### config.mk
export PLATFORM = ihp-sg13g2
export DESIGN_NAME = sdram_wr_burst_packer
export DESIGN_NICKNAME = d
export VERILOG_FILES = /design/src/rtl/sdram_wr_burst_packer.sv
export SDC_FILE = /design/constraint.sdc
export NUM_CORES = 1
export LEC_CHECK = 0
export BUFFER_PORTS_ARGS = -buffer_cell sg13g2_buf_2
export CORE_UTILIZATION = 50
export CTS_CLUSTER_SIZE = 7
export DETAILED_ROUTE_END_ITERATION = 12
export PLACE_DENSITY = 0.74
export SYNTH_ARGS = -nofsm -noshare
export SYNTH_HDL_FRONTEND = slang
export SYNTH_SLANG_ARGS = --single-unit
### constraint.sdc
create_clock -name i_clk -period 1.4 [get_ports i_clk]
set_input_delay 0.28 -clock i_clk [delete_from_list [all_inputs] [get_ports i_clk]]
set_output_delay 0.28 -clock i_clk [all_outputs]
set_load 0.05 [all_outputs]
### src/rtl/sdram_wr_burst_packer.sv
// Packs async-FIFO words into BURST_LEN-beat SDRAM write bursts: fill, command, stream.
// Define SDRAM_PKR_FLUSH_EN to flush partial bursts after FLUSH_CYC idle cycles.
module sdram_wr_burst_packer #(
    parameter int WIDTH      = 8,
    parameter int BURST_LEN  = 4,
    parameter int CNT_W      = 3,
    parameter int ADDR_WIDTH = 22,
    parameter int FLUSH_CYC  = 16
) (
    input  logic                  i_clk,
    input  logic                  i_rst,
    input  logic                  i_fifo_empty,
    output logic                  o_fifo_rd_en,
    input  logic [WIDTH-1:0]      i_fifo_rd_data,
    output logic                  o_cmd_valid,
    input  logic                  i_cmd_ready,
    output logic [ADDR_WIDTH-1:0] o_cmd_addr,
    output logic [CNT_W-1:0]      o_cmd_len,
    input  logic                  i_wdata_req,
    output logic [WIDTH-1:0]      o_wdata,
    output logic                  o_wdata_mask,
    output logic                  o_busy
);
    localparam logic [CNT_W-1:0] BL = CNT_W'(BURST_LEN);
    localparam int IDX_W = $clog2(BURST_LEN);

    typedef enum logic [1:0] {FILL, REQ, SEND} state_t;

    state_t                  r_state;
    state_t                  w_nextState;
    logic [CNT_W-1:0]        r_issued;
    logic [CNT_W-1:0]        r_rcvd;
    logic [CNT_W-1:0]        r_beat;
    logic [CNT_W-1:0]        r_cmdLen;
    logic                    r_rdPend;
    logic [ADDR_WIDTH-1:0]   r_addrPtr;
    logic [WIDTH-1:0]        r_buf [BURST_LEN];
    logic [WIDTH-1:0]        r_wdata;
    logic                    w_beatAccept;
    logic                    w_flush;

    if (2**CNT_W <= BURST_LEN || FLUSH_CYC < 1) begin : g_paramCheck
        $error("sdram_wr_burst_packer: CNT_W too narrow for BURST_LEN or FLUSH_CYC < 1");
    end

`ifdef SDRAM_PKR_FLUSH_EN
    localparam int IDLE_W = $clog2(FLUSH_CYC + 1);

    logic [IDLE_W-1:0] r_idle;
    logic              r_wdataMask;
    logic              w_flushEligible;

    // Idle timer only runs while a partial burst sits fully received in the buffer.
    assign w_flushEligible = (r_state == FILL) && (r_rcvd != '0) && (r_rcvd < BL) && (r_issued == r_rcvd);
    assign w_flush         = w_flushEligible && (r_idle == IDLE_W'(FLUSH_CYC));

    always_ff @(posedge i_clk or posedge i_rst) begin
        if (i_rst) begin
            r_idle <= '0;
        end else if (!w_flushEligible || o_fifo_rd_en) begin
            r_idle <= '0;
        end else if (i_fifo_empty && r_idle != IDLE_W'(FLUSH_CYC)) begin
            r_idle <= r_idle + IDLE_W'(1);
        end
    end

    always_ff @(posedge i_clk or posedge i_rst) begin
        if (i_rst) begin
            r_wdataMask <= 1'b0;
        end else begin
            r_wdataMask <= w_beatAccept && (r_beat >= r_cmdLen);
        end
    end

    assign o_wdata_mask = r_wdataMask;
`else
    assign w_flush      = 1'b0;
    assign o_wdata_mask = 1'b0;
`endif

    always_ff @(posedge i_clk or posedge i_rst) begin
        if (i_rst) begin
            r_state <= FILL;
        end else begin
            r_state <= w_nextState;
        end
    end

    // Pops stop once a full burst is issued or a flush is firing, so no word is stranded in flight.
    always_comb begin
        w_nextState  = r_state;
        o_fifo_rd_en = 1'b0;
        o_cmd_valid  = 1'b0;
        w_beatAccept = 1'b0;
        case (r_state)
            FILL: begin
                o_fifo_rd_en = ~i_rst & ~i_fifo_empty & (r_issued < BL) & ~w_flush;
                if (r_rcvd == BL || w_flush) begin
                    w_nextState = REQ;
                end
            end
            REQ: begin
                o_cmd_valid = 1'b1;
                if (i_cmd_ready) begin
                    w_nextState = SEND;
                end
            end
            SEND: begin
                if (r_beat == BL) begin
                    w_nextState = FILL;
                end else begin
                    w_beatAccept = i_wdata_req;
                end
            end
            default: w_nextState = FILL;
        endcase
    end

    always_ff @(posedge i_clk or posedge i_rst) begin
        if (i_rst) begin
            r_rdPend  <= 1'b0;
            r_issued  <= '0;
            r_rcvd    <= '0;
            r_beat    <= '0;
            r_cmdLen  <= '0;
            r_addrPtr <= '0;
            r_wdata   <= '0;
        end else begin
            r_rdPend <= o_fifo_rd_en;
            if (o_fifo_rd_en) begin
                r_issued <= r_issued + CNT_W'(1);
            end
            if (r_rdPend) begin
                r_rcvd <= r_rcvd + CNT_W'(1);
            end
            if (r_state == FILL && w_nextState == REQ) begin
                r_cmdLen <= w_flush ? r_rcvd : BL;
            end
            if (o_cmd_valid && i_cmd_ready) begin
                r_addrPtr <= r_addrPtr + ADDR_WIDTH'(BURST_LEN);
            end
            if (w_beatAccept) begin
                r_beat <= r_beat + CNT_W'(1);
            end
            // Last beat has been on the bus for a cycle: the buffer is free for the next burst.
            if (r_state == SEND && r_beat == BL) begin
                r_issued <= '0;
                r_rcvd   <= '0;
                r_beat   <= '0;
            end
            r_wdata <= (w_beatAccept && r_beat < r_cmdLen) ? r_buf[r_beat[IDX_W-1:0]] : '0;
        end
    end

    always_ff @(posedge i_clk) begin
        if (r_rdPend) begin
            r_buf[r_rcvd[IDX_W-1:0]] <= i_fifo_rd_data;
        end
    end

    assign o_cmd_addr = r_addrPtr;
    assign o_cmd_len  = r_cmdLen;
    assign o_wdata    = r_wdata;
    assign o_busy     = (r_state != FILL) || (r_issued != '0);

endmodule

### ihp-sg13g2_excerpts/config.mk
# Excerpt of ihp-sg13g2/config.mk
# A value set with ?= is a default, which the design's own settings replace.
export DONT_USE_CELLS += \
sg13g2_lgcp_1 \
sg13g2_sighold \
sg13g2_slgcp_1 \
sg13g2_dfrbp_2
export IO_PLACER_V ?= Metal2
export IO_PLACER_H ?= Metal3
export CORE_MARGIN ?= 17.5
export PLACE_DENSITY ?= 0.65
export MIN_ROUTING_LAYER    ?= Metal2
export MAX_ROUTING_LAYER    ?= Metal5
### ihp-sg13g2_excerpts/tech.lef
# Excerpt of ihp-sg13g2/lef/sg13g2_tech.lef
LAYER Metal1
  TYPE ROUTING ;
  DIRECTION HORIZONTAL ;
  PITCH 0.42 ;
  WIDTH 0.16 ;
END Metal1
LAYER Metal2
  TYPE ROUTING ;
  DIRECTION VERTICAL ;
  PITCH 0.48 ;
  WIDTH 0.20 ;
END Metal2
LAYER Metal3
  TYPE ROUTING ;
  DIRECTION HORIZONTAL ;
  PITCH 0.42 ;
  WIDTH 0.20 ;
END Metal3
LAYER Metal4
  TYPE ROUTING ;
  DIRECTION VERTICAL ;
  PITCH 0.48 ;
  WIDTH 0.20 ;
END Metal4
LAYER Metal5
  TYPE ROUTING ;
  DIRECTION HORIZONTAL ;
  PITCH 0.42 ;
  WIDTH 0.20 ;
END Metal5
# Excerpt of ihp-sg13g2/lef/sg13g2_stdcell.lef
SITE CoreSite
  CLASS CORE ;
  SIZE 0.48 BY 3.78 ;
END CoreSite
### ihp-sg13g2_excerpts/setRC.tcl
# Excerpt of ihp-sg13g2/setRC.tcl
# Resistance in kohm and capacitance in pF, per um of wire. Final timing uses extracted values instead.
set_layer_rc -layer Metal2 -resistance 2.53519E-03 -capacitance 1.69121E-04
set_layer_rc -layer Metal3 -resistance 1.54329E-03 -capacitance 1.82832E-04
set_layer_rc -layer Metal4 -resistance 6.31424E-04 -capacitance 1.66454E-04
set_layer_rc -layer Metal5 -resistance 6.84051E-04 -capacitance 8.57431E-05
set_wire_rc -signal -resistance 2.07259E-03 -capacitance 1.73072E-04
set_wire_rc -clock -resistance 2.48603E-03 -capacitance 1.44812E-04
### ihp-sg13g2_excerpts/cells.lib
/* Excerpt of the cell library that the flow read, with its values unchanged. Cells: for some kinds
   of gate, the type with the most instances after synthesis (run 1). It also covers part of the
   worst setup path after synthesis (run 1). Some of that path's arcs have their delay table, with
   only the index points near the path's slews and loads. Where several tables fit an arc's edges,
   the slowest sets its delay; tables that set no delay on this path are left out. Further tables
   are examples, with their first few index points only. Everything else is left out. */
/* ihp-sg13g2/lib/sg13g2_stdcell_typ_1p20V_25C.lib */
library (sg13g2_stdcell_typ_1p20V_25C) {
  delay_model : table_lookup;
  capacitive_load_unit (1,pf);
  leakage_power_unit : "1pW";
  time_unit : "1ns";
  voltage_unit : "1V";
  nom_temperature : 25;
  nom_voltage : 1.2;
  operating_conditions (sg13g2_stdcell_typ_1p20V_25C) {
    process : 1;
    temperature : 25;
    voltage : 1.2;
  }
  lu_table_template (TIMING_DELAY_7x7ds1) {
    variable_1 : input_net_transition;
    variable_2 : total_output_net_capacitance;
  }
  power_lut_template (passive_POWER_7x1ds1) {
    variable_1 : input_transition_time;
  }
  cell (sg13g2_dfrbpq_1) {
    area : 48.9888;
    cell_leakage_power : 510.516;
    pin (Q) {
      direction : "output";
      function : "IQ";
      max_capacitance : 0.3;
      timing () {
        related_pin : "CLK";
        timing_sense : non_unate;
        timing_type : rising_edge;
        cell_fall (TIMING_DELAY_7x7ds1) {
          index_1 ("0.0186, 0.0966");
          index_2 ("0.001, 0.0234");
          values ( \
            "0.154285, 0.209118", \
            "0.191894, 0.246853" \
          );
        }
      }
    }
    pin (CLK) {
      direction : "input";
      capacitance : 0.00276968;
      internal_power () {
        rise_power (passive_POWER_7x1ds1) {
          index_1 ("0.0186, 0.0966");
          values ( \
            "0.0110468, 0.0106605" \
          );
        }
      }
    }
    pin (D) {
      direction : "input";
      capacitance : 0.00141962;
    }
    pin (RESET_B) {
      direction : "input";
      capacitance : 0.00508666;
    }
    ff (IQ,IQN) {
      clear : "RESET_B'";
      clocked_on : "CLK";
      next_state : "D";
    }
  }
  cell (sg13g2_mux2_1) {
    area : 18.144;
    cell_leakage_power : 246.339;
    pin (X) {
      direction : "output";
      function : "(!S*A0)+(S*A1)";
      max_capacitance : 0.3;
    }
    pin (A0) {
      direction : "input";
      capacitance : 0.00278055;
    }
    pin (A1) {
      direction : "input";
      capacitance : 0.00288461;
    }
    pin (S) {
      direction : "input";
      capacitance : 0.00505031;
    }
  }
  cell (sg13g2_nand2_1) {
    area : 7.2576;
    pin (Y) {
      direction : "output";
      function : "!(A*B)";
      max_capacitance : 0.3;
      timing () {
        related_pin : "B";
        timing_sense : negative_unate;
        timing_type : combinational;
        cell_fall (TIMING_DELAY_7x7ds1) {
          index_1 ("0.6408, 1.263, 2.5074");
          index_2 ("0.001, 0.0234");
          values ( \
            "0.116725, 0.327295", \
            "0.151386, 0.445147", \
            "0.202186, 0.606791" \
          );
        }
      }
    }
    pin (A) {
      direction : "input";
      capacitance : 0.00288593;
    }
    pin (B) {
      direction : "input";
      capacitance : 0.00297812;
    }
  }
  cell (sg13g2_nor2_1) {
    area : 7.2576;
    pin (Y) {
      direction : "output";
      function : "!(A+B)";
      max_capacitance : 0.3;
      timing () {
        related_pin : "B";
        timing_sense : negative_unate;
        timing_type : combinational;
        cell_rise (TIMING_DELAY_7x7ds1) {
          index_1 ("0.0186, 0.0966");
          index_2 ("0.001, 0.0234");
          values ( \
            "0.0354437, 0.167884", \
            "0.0583183, 0.203188" \
          );
        }
      }
    }
    pin (A) {
      direction : "input";
      capacitance : 0.00304068;
    }
    pin (B) {
      direction : "input";
      capacitance : 0.00291906;
    }
  }
  cell (sg13g2_nor3_1) {
    area : 9.072;
    pin (Y) {
      direction : "output";
      function : "!(A+B+C)";
      max_capacitance : 0.3;
      timing () {
        related_pin : "C";
        timing_sense : negative_unate;
        timing_type : combinational;
        cell_rise (TIMING_DELAY_7x7ds1) {
          index_1 ("0.0186, 0.0966, 0.174");
          index_2 ("0.0234, 0.039, 0.0648, 0.108");
          values ( \
            "0.255903, 0.392517, 0.618077, 0.995398", \
            "0.28532, 0.42247, 0.648649, 1.02742", \
            "0.315647, 0.452484, 0.678887, 1.0568" \
          );
        }
      }
    }
    pin (A) {
      direction : "input";
      capacitance : 0.00301098;
    }
    pin (B) {
      direction : "input";
      capacitance : 0.00302226;
    }
    pin (C) {
      direction : "input";
      capacitance : 0.00289876;
    }
  }
  cell (sg13g2_or3_2) {
    area : 14.5152;
    pin (X) {
      direction : "output";
      function : "(A+B+C)";
      max_capacitance : 0.6;
      timing () {
        related_pin : "B";
        timing_sense : positive_unate;
        timing_type : combinational;
        cell_fall (TIMING_DELAY_7x7ds1) {
          index_1 ("0.0186, 0.0966");
          index_2 ("0.001, 0.0468");
          values ( \
            "0.162252, 0.253196", \
            "0.19095, 0.282222" \
          );
        }
      }
    }
    pin (A) {
      direction : "input";
      capacitance : 0.00258569;
    }
    pin (B) {
      direction : "input";
      capacitance : 0.00252154;
    }
    pin (C) {
      direction : "input";
      capacitance : 0.00239671;
    }
  }
  cell (sg13g2_xnor2_1) {
    area : 14.5152;
    cell_leakage_power : 194.767;
    pin (Y) {
      direction : "output";
      function : "!(A^B)";
      max_capacitance : 0.3;
    }
    pin (A) {
      direction : "input";
      capacitance : 0.00562179;
    }
    pin (B) {
      direction : "input";
      capacitance : 0.00508831;
    }
  }
  cell (sg13g2_xor2_1) {
    area : 14.5152;
    pin (X) {
      direction : "output";
      function : "(A^B)";
      max_capacitance : 0.3;
      timing () {
        related_pin : "B";
        timing_sense : positive_unate;
        timing_type : combinational;
        when : "!A";
        cell_fall (TIMING_DELAY_7x7ds1) {
          index_1 ("0.0966, 0.174");
          index_2 ("0.001, 0.0234");
          values ( \
            "0.112178, 0.174534", \
            "0.133433, 0.197358" \
          );
        }
      }
    }
    pin (A) {
      direction : "input";
      capacitance : 0.00574527;
    }
    pin (B) {
      direction : "input";
      capacitance : 0.00513561;
    }
  }
}
Cells and area after synthesis (run 1), for the excerpt's cell types.
Instances and area: dfrbpq_1 (count 73, area 3576.2 um^2); mux2_1 (count 33, area 598.8 um^2); xnor2_1 (count 16, area 232.2 um^2); nand2_1 (count 15, area 108.9 um^2); nor2_1 (count 12, area 87.1 um^2); xor2_1 (count 10, area 145.2 um^2); nor3_1 (count 3, area 27.2 um^2); or3_2 (count 1, area 14.5 um^2); other types (23) (count 73, area 936.2 um^2); all cells (count 236, area 5726.2 um^2).

Slew, load and delay along the worst setup path after synthesis (run 1). Ideal clock, no wire load.

Kind: reg-to-reg. Clock arrival at the launching flip-flop: 0.0000 ns.

Arc by arc: dfrbpq_1 (pins CLK -> Q, edge in and out rise -> fall, input slew 0.0000 ns, load 0.0179 pF, cell delay 0.1867 ns, arrival at the output 0.1867 ns); or3_2 (pins B -> X, edge in and out fall -> fall, input slew 0.0630 ns, load 0.0051 pF, cell delay 0.1868 ns, arrival at the output 0.3735 ns); nor3_1 (pins C -> Y, edge in and out fall -> rise, input slew 0.0443 ns, load 0.0627 pF, cell delay 0.6099 ns, arrival at the output 0.9834 ns); nand2_1 (pins B -> Y, edge in and out rise -> fall, input slew 0.7971 ns, load 0.0050 pF, cell delay 0.1673 ns, arrival at the output 1.1507 ns); xor2_1 (pins B -> X, edge in and out fall -> fall, input slew 0.1291 ns, load 0.0028 pF, cell delay 0.1263 ns, arrival at the output 1.2770 ns); nor2_1 (pins B -> Y, edge in and out fall -> rise, input slew 0.0574 ns, load 0.0014 pF, cell delay 0.0494 ns, arrival at the output 1.3264 ns).

Arrival time: 1.3264 ns. Required time: 1.2780 ns. Slack: -0.0484 ns.

==> metrics list, run 1 <==
- Most used standard cell by instance count after synthesis: sg13g2_dfrbpq_1
- In this run, the number of DRC markers left after iteration 0 of detailed routing was 118.
- The count of nets left with antenna violations once routing finished came out at 0.
- Number of nets at the end of the flow: 355
- In the final layout, the share of cells above drive strength 1 is 0.202.
- Compared with the post-synthesis result, the final layout area differs by 19.9%.
* Lkg Pwr: 0.295 uW
* TritonCTS buffer count: 17
- Max-fanout violation count: 1
- sg13g2_dfrbpq_1 takes more of the synthesized area than any other cell.
- The floorplan step set the die width to 142 um.
* Count of cells along the worst register-to-register path: 5
* Distinct cell type count of the synthesized netlist: 31
* Post-Synthesis Cells: 236
- Across all hold checks on the routed design, the worst slack comes to 0.159 ns.
* Routed wire length: 8.37 mm
- Antenna violations before repair: 0
- Setup TNS: 0 ns
- CTS placed an instance of sg13g2_buf_4 at the clock tree root.
- Wirelength per Cell: 24.1 um
- By startpoint and endpoint, the worst setup path is classified as flip-flop to primary output.
- Outcome: finished, violations left
* Hold depth: 3
- Most instantiated flip-flop cell in the synthesis netlist: sg13g2_dfrbpq_1
- CTS tree: built
- Unrepaired setup endpoints after global routing: false
* Worst Tran Pin Value: 0.559 ns
* Clock network latency to the later pin of the worst-skew pair: 0.33 ns
- Detailed placement ended at an HPWL of 6.24 mm.
* Final Hold Violating Endpoints: 0
- The worst hold path belongs to the class primary input to flip-flop.
* Largest net degree at the start of global routing: 17
- 0 antenna diodes ended up in the layout.
- H-tree depth reported by CTS: 4
- Initial core utilization: 0.527
- Clock transition at the register clock pins on the worst setup and hold paths after CTS: 0.03 ns
- Area share of the largest cell type after synthesis: 0.625
* Max Buffers Root-to-Sink: 2
- Synth Warn #: 1
- The design draws 6530 uW.
- Synthesized area divided by synthesized cell count: 24.3 um^2
* Kind of start point of the critical path: flip-flop
* Data arrival time of the critical path: 1.02 ns
- The die covers 0.0202 mm^2.
- Wire length of the first global-routing pass: 13.3 mm
- During placement, the flow inserted port buffers numbering 44.
* Setup-failing EPs final: 0
- The number of slew-limit violations in the final report came to 0.
* Min cycle time layout: 1.30 ns
* Cells traversed along the worst timing path: or3_2, or3_1, buf_2
* FMAX: 0.769 GHz
* Number of tap cells added at floorplan: 0
- Worst stage delay on the critical path: 0.22 ns
* Required time at the endpoint of the critical path: 1.12 ns
- After detailed routing, the number of remaining DRC violations is 0.
- In the global route stage, overall resource usage came out at 0.0617.
- The commonest cells after synthesis are sg13g2_dfrbpq_1 (73), sg13g2_mux2_1 (33), sg13g2_xnor2_1 (16).
- Using the TritonRoute via totals, the vias-per-cell ratio works out to 5.47.
* Vias in the first global route: 2,076
- Maximum fanout count along the critical path: 7
* Clk sink count: 73
- Max-cap violation count: 0
- In the post-synthesis netlist, the biggest area contributors are sg13g2_dfrbpq_1 (62%), sg13g2_mux2_1 (10%), sg13g2_mux4_1 (5.3%), sg13g2_xnor2_1 (4.1%), sg13g2_xor2_1 (2.5%).
- Netlist area before placement: 0.00573 mm^2
- Number of synthesized register bits: 73
- Headroom to the max-slew limit came out at 0.777.
- Area of the core region: 0.0109 mm^2
- For the final database, setup skew stands at 0.00501 ns.
* Total vias in the final route: 1,899
* Violated checks: max-fanout violations
- Global routing finished with a remaining overflow of 0.
- Areal power density over the cells: 951 mW/mm^2
* IR Drop Worst-Case VDD: 9.75 mV
* Overall die height: 142 um
- Count of boundary I/O pins: 50
- The share of the Yosys chip area taken by registers is 0.625.
* Final worst path period share: 0.929
* First-pass DRT Iterations: 4
- Standard-cell row count: 27
- GP Congestion: 0.464
- Kind of capture point of the worst setup path: primary output
* Cell with the biggest individual delay on the critical path: sg13g2_dfrbpq_1
==> per-layer routing <==
layer	vias up	GRT usage	wire length, um	part of all wire
Metal1	1052	-	-	-
Metal2	829	0.149	4520	0.54
Metal3	18	0.103	3780	0.45
Metal4	0	0	66	0.0079
Metal5	-	0	0	0
==> through the flow <==
stage	area, um^2	util	worst slack, ns	std cells
6_report	6870	0.631	0.0995	347
5_1_grt	6870	0.631	0.0213	347
4_1_cts	6870	0.631	0.0808	347
3_5_place_dp	6420	0.591	0.0668	322
3_3_place_gp	6420	0.591	0.0925	322
2_1_floorplan	5990	-	0.0973	271
==> power by group <==
part | switching (uW) | internal (uW)
registers | 274 | 3670
logic | 476 | 704
clock network | 537 | 875
total | 1290 | 5250
==> cell families after synthesis <==
| group | count (synthesis) | synth area share |
|---|---|---|
| flip-flops | 73 | 0.625 |
| AND/OR/NAND/NOR | 68 | 0.111 |
| multiplexers | 41 | 0.158 |
| XOR/XNOR | 26 | 0.0659 |
| buffers and inverters | 19 | 0.0260 |
| AO/OA/AOI/OAI | 7 | 0.0120 |
| other | 2 | 0.00253 |
==> worst max-delay path: cells and delay by family, from the launching register on <==
family                 cells  cell delay (ns)
buffers and inverters      1             0.14
and+or+nand+nor            2             0.33
DFF                        1             0.22
==> cell usage in the layout, fill, tap and decap left out, drive strengths merged, types with 5 or more instances in the layout <==
cell / synthesis / final
xnor2: 16 / 16
tielo: 1 / 5
mux2: 33 / 33
xor2: 10 / 10
nand3: 10 / 10
nand2: 15 / 15
nor2: 12 / 12
inv: 7 / 14
dfrbpq: 73 / 73
mux4: 8 / 8
buf: 12 / 81
tiehi: 1 / 32
and2: 11 / 11
==> timing repair <==
item                       4_1_cts  5_1_grt
pin swaps                        1        1
gates resized for setup          1        0
setup buffers                    1        0
setup endpoints to repair        1        1
hold buffers                     0        0
==> sequential cells by signal, summed over array words and instances, names as in the netlist <==
register / flops
r_buf: 32
o_cmd_addr: 20
o_wdata: 8
r_beat: 3
r_issued: 3
r_rcvd: 3
r_state: 2
o_cmd_len: 1
r_rdPend: 1
==> worst paths after layout <==
path	startpoint	to	slack, ns
worst max-delay path	r_state[1]	o_busy	0.1
worst min-delay path	i_wdata_req	r_beat[0]	0.16
worst max register to register	o_cmd_addr[3]	o_cmd_addr[20]	0.17
worst min register to register	o_cmd_addr[21]	o_cmd_addr[21]	0.29
max in group asynchronous	i_rst	o_cmd_addr[14]	0.80
min in group asynchronous	i_rst	r_issued[2]	0.28
==> area by class of cell <==
cell class / instances / area [um^2]
flip-flops and latches: 73 / 3580
fillers: 525 / 4010
inverters: 7 / 38.1
repair buffers: 64 / 561
clock inverters: 7 / 38.1
multi-input cells: 142 / 1990
tie cells: 37 / 269
clock buffers: 17 / 392
Power figures use the tool's default switching activity.
==> inputs of run 2 (changes only) <==
--- a/config.mk
+++ b/config.mk
@@ -5,9 +5,10 @@
 export SDC_FILE = /design/constraint.sdc
 export NUM_CORES = 1
 export LEC_CHECK = 0
+export ABC_AREA = 1
 export BUFFER_PORTS_ARGS = -buffer_cell sg13g2_buf_2
 export CORE_UTILIZATION = 50
-export CTS_CLUSTER_SIZE = 7
+export CTS_CLUSTER_SIZE = 5
 export DETAILED_ROUTE_END_ITERATION = 12
 export PLACE_DENSITY = 0.74
 export SYNTH_ARGS = -nofsm -noshare
==> metrics list, run 2 <==
* Number of buffer cells added on primary ports: 44
* Switching power share of the total: 0.147
- The number of global-route vias before repair is 2,502.
* Unrepaired setup endpoints after global routing: false
* Min cycle time layout: 1.32 ns
- Detailed routing placed a total of 300 um of wire on Metal4.
- Most instantiated flip-flop cell in the synthesis netlist: sg13g2_dfrbpq_1
* Most used standard cell by instance count after synthesis: sg13g2_dfrbpq_1
- Once layout is complete, the utilization of the core stands at 0.635.
- Cell internal pwr: 3560 uW
- Number of design rule violations left after detail routing: 0
* Layout area overhead: 22.0%
- The initial utilization of the core area, before any placement, comes to 0.521.
* Slew headroom: 0.879
* Initial detailed-routing violation count: 122
- Final setup skew: 0.00352 ns
- Dividing total power by cell area gives a power density of 610 mW/mm^2.
* Synth Warn #: 1
- Clock-pin slew was measured on the worst setup and hold paths at 0.03 ns.
- In the final layout, the share of cells above drive strength 1 is 0.180.
* Netlist area before placement: 0.00561 mm^2
* GP Congestion: 0.465
- Before antenna repair, the detailed router went through 4 iterations.
* Maximum fanout count along the critical path: 4
- Synthesized area divided by synthesized cell count: 18.2 um^2
- Total vias in the final route: 2,362
* Data arrival time of the critical path: 1.54 ns
- Top library cells by usage in the layout, fill and taps aside: sg13g2_dfrbpq_1 (70), sg13g2_buf_2 (43), sg13g2_inv_1 (40), sg13g2_nand2_1 (40), sg13g2_tiehi (32)
- Outcome: finished, violations left
- Worst Path Class, Setup: flip-flop to flip-flop
- Die Span X: 141 um
- In this run, CTS created clock tree buffers numbering 17.
- The first global-routing pass estimated 15.2 mm of wire.
* Kind of capture point of the worst setup path: flip-flop
- Overall global routing resource usage: 0.0693
- For the worst setup path, the data required time is 1.62 ns.
- Standard-cell row count: 27
- sg13g2_dfrbpq_1 takes more of the synthesized area than any other cell.
* Number of nets at the end of the flow: 436
* Antenna fix cells: 0
* Root buffer selected by CTS: sg13g2_buf_4
- The checks that failed: max-fanout violations.
* CTS tree: built
* Setup-failing EPs final: 0
- Adding up every negative setup slack in the final design gives 0 ns.
- Antenna-violating nets left: 0
- The share of synthesized area in the top cell type comes to 0.637.
* Max-fanout violation count: 1
- The number of slew-limit violations in the final report was 0.
- The clock tree synthesis step divided the H-tree into 4 levels.
- Final Hold Violating Endpoints: 0
- The worst hold path belongs to the class primary input to flip-flop.
* Area of the core region: 0.0108 mm^2
* Largest net degree at the start of global routing: 17
- The analysis attributes to net switching a power of 614 uW.
- In the routed layout, each cell is associated on average with a via count of 5.52.
* Antenna violations before repair: 0
- The design received a total of 0 well taps at floorplan.
* Overall die height: 141 um
* HPWL after detailed placement: 7.09 mm
- Summed over all layers, the global routing overflow is 0.
* Power share of the sequential group: 0.639
* IR Drop Worst-Case VDD: 7.13 mV
- Including well taps, the total number of placed cells is 400.
* Length of routed wiring on Metal2: 4.99 mm
* Clock network latency to the later pin of the worst-skew pair: 0.33 ns
- Kind of start point of the critical path: flip-flop
* Area of the die: 0.0199 mm^2
- After detailed routing, the Metal3 layer carries 4.10 mm of wire.
- FMAX: 0.759 GHz
- Clk sink count: 73
- The routed design has 9.39 mm of wire.
- After synthesis the netlist holds a flip-flop and latch count of 73.
* Count of boundary I/O pins: 50
- The register with the most flip-flops in the layout has 32 of them.
- Post-synthesis sequential area ratio: 0.637
- Max-cap violation count: 0
* Final worst path period share: 0.941
* Part of the total power dissipated in combinational logic: 0.020
- After synthesis, the cell types taking the most area are sg13g2_dfrbpq_1 (64%), sg13g2_nand2_1 (5.3%), sg13g2_o21ai_1 (4.7%), sg13g2_nor2_1 (3.6%), sg13g2_xnor2_1 (3.6%).
- Wirelength per Cell: 21.9 um
- Fill cell instance count of the final layout: 557
- In this run, distinct cell masters in the synthesized netlist total 24.
- For the pin with the worst max-slew slack, the measured transition is 0.303 ns.
* Most common library cells after synthesis: sg13g2_dfrbpq_1 (73), sg13g2_nand2_1 (41), sg13g2_inv_1 (34)
* Finished Layout Cells: 428
- Most frequent standard cell in the layout excluding fill and tap cells: sg13g2_dfrbpq_1
- The clock passes through at most 2 buffers.
- Lkg Pwr: 0.283 uW
- Part of the total power dissipated in the clock network: 0.342
- The cell count after synthesis came out at 309.
-- run 2: cell types whose count changed in the layout (fill, tap and decap cells not counted), sizes merged, moves of 8 or more --
cell,before,now
a21oi,1,21
a22oi,1,15
and2,11,1
inv,14,41
mux2,33,0
mux4,8,0
nand2,15,43
nor2,12,31
o21ai,4,29
-- run 2: power by group through the flow --
stage / Sequential, uW / Clock, uW / Combinational (uW)
2_1_floorplan: 2690 / 0 / 54.9
3_3_place_gp: 2690 / 0 / 80.2
3_5_place_dp: 2690 / 0 / 80.8
4_1_cts: 2670 / 1450 / 81.1
5_1_grt: 2660 / 1540 / 93.1
6_report: 2670 / 1430 / 83.0
-- run 2: worst max-delay path: stages, from the launching register on --
cell and delay [ns]:
sg13g2_dfrbpq_1 0.20, sg13g2_nand2_1 0.08, sg13g2_nor2_2 0.08, sg13g2_nand3_1 0.15, sg13g2_nor3_2 0.16, sg13g2_nand4_1 0.19, sg13g2_buf_1 0.13, sg13g2_nor2_2 0.06
sg13g2_nand3_1 0.08, sg13g2_nand2_1 0.04, sg13g2_nand2_1 0.04
-- run 2: repair_timing --
| item | CTS | global route |
|---|---|---|
| resized for setup | 0 | 7 |
| endpoints found under the setup margin | 0 | 5 |
| setup buffers | 0 | 4 |
| hold buffers | 0 | 0 |
-- run 2: per-layer routing --
metal / track usage / part of all wire
Metal5: 0 / 0
Metal2: 0.172 / 0.53
Metal4: 0.000468 / 0.032
Metal3: 0.112 / 0.44
-- run 2: through the flow --
stage                     area [um^2]  setup WS (ns)  total power (uW)  hold slack (ns)
after floorplan                  5870         0.0311              2750            0.263
after global placement           6360          0.111              2770            0.277
after detailed placement         6360         0.0343              2770            0.278
after CTS                        6790        0.00571              4200            0.106
after global routing             6850        0.00159              4290           0.0875
final                            6850         0.0831              4180            0.112
-- run 2: layout make-up --
cell class | instances | area (um^2) | area share
Multi-Input combinational cell | 189 | 1770 | 0.259
Clock inverter | 7 | 38.1 | 0.00557
Clock buffer | 17 | 392 | 0.0572
Tie cell | 37 | 269 | 0.0392
Sequential cell | 73 | 3580 | 0.523
Inverter | 34 | 187 | 0.0273
Timing Repair Buffer | 71 | 608 | 0.0888
-- run 2: cell families after synthesis --
group,count (synthesis),share of synthesized area
buffers and inverters,45,0.0472
DFF,73,0.637
AOI/OAI and AO/OA,65,0.110
other,2,0.00259
xor gates and xnor gates,17,0.0440
and+or+nand+nor,107,0.159
-- run 2: worst paths after layout --
kind,endpoint,startpoint,cells after the start,slack [ns]
hold reg to reg,r_rcvd[2],r_rcvd[2],1,0.29
max in group asynchronous,r_issued[0],i_rst,4,0.68
setup reg to reg,o_cmd_addr[21],o_cmd_addr[5],10,0.08
setup / recovery,o_cmd_addr[21],o_cmd_addr[5],10,0.08
min in group asynchronous,o_cmd_addr[17],i_rst,2,0.21
hold / removal,r_state[0],i_cmd_ready,2,0.11
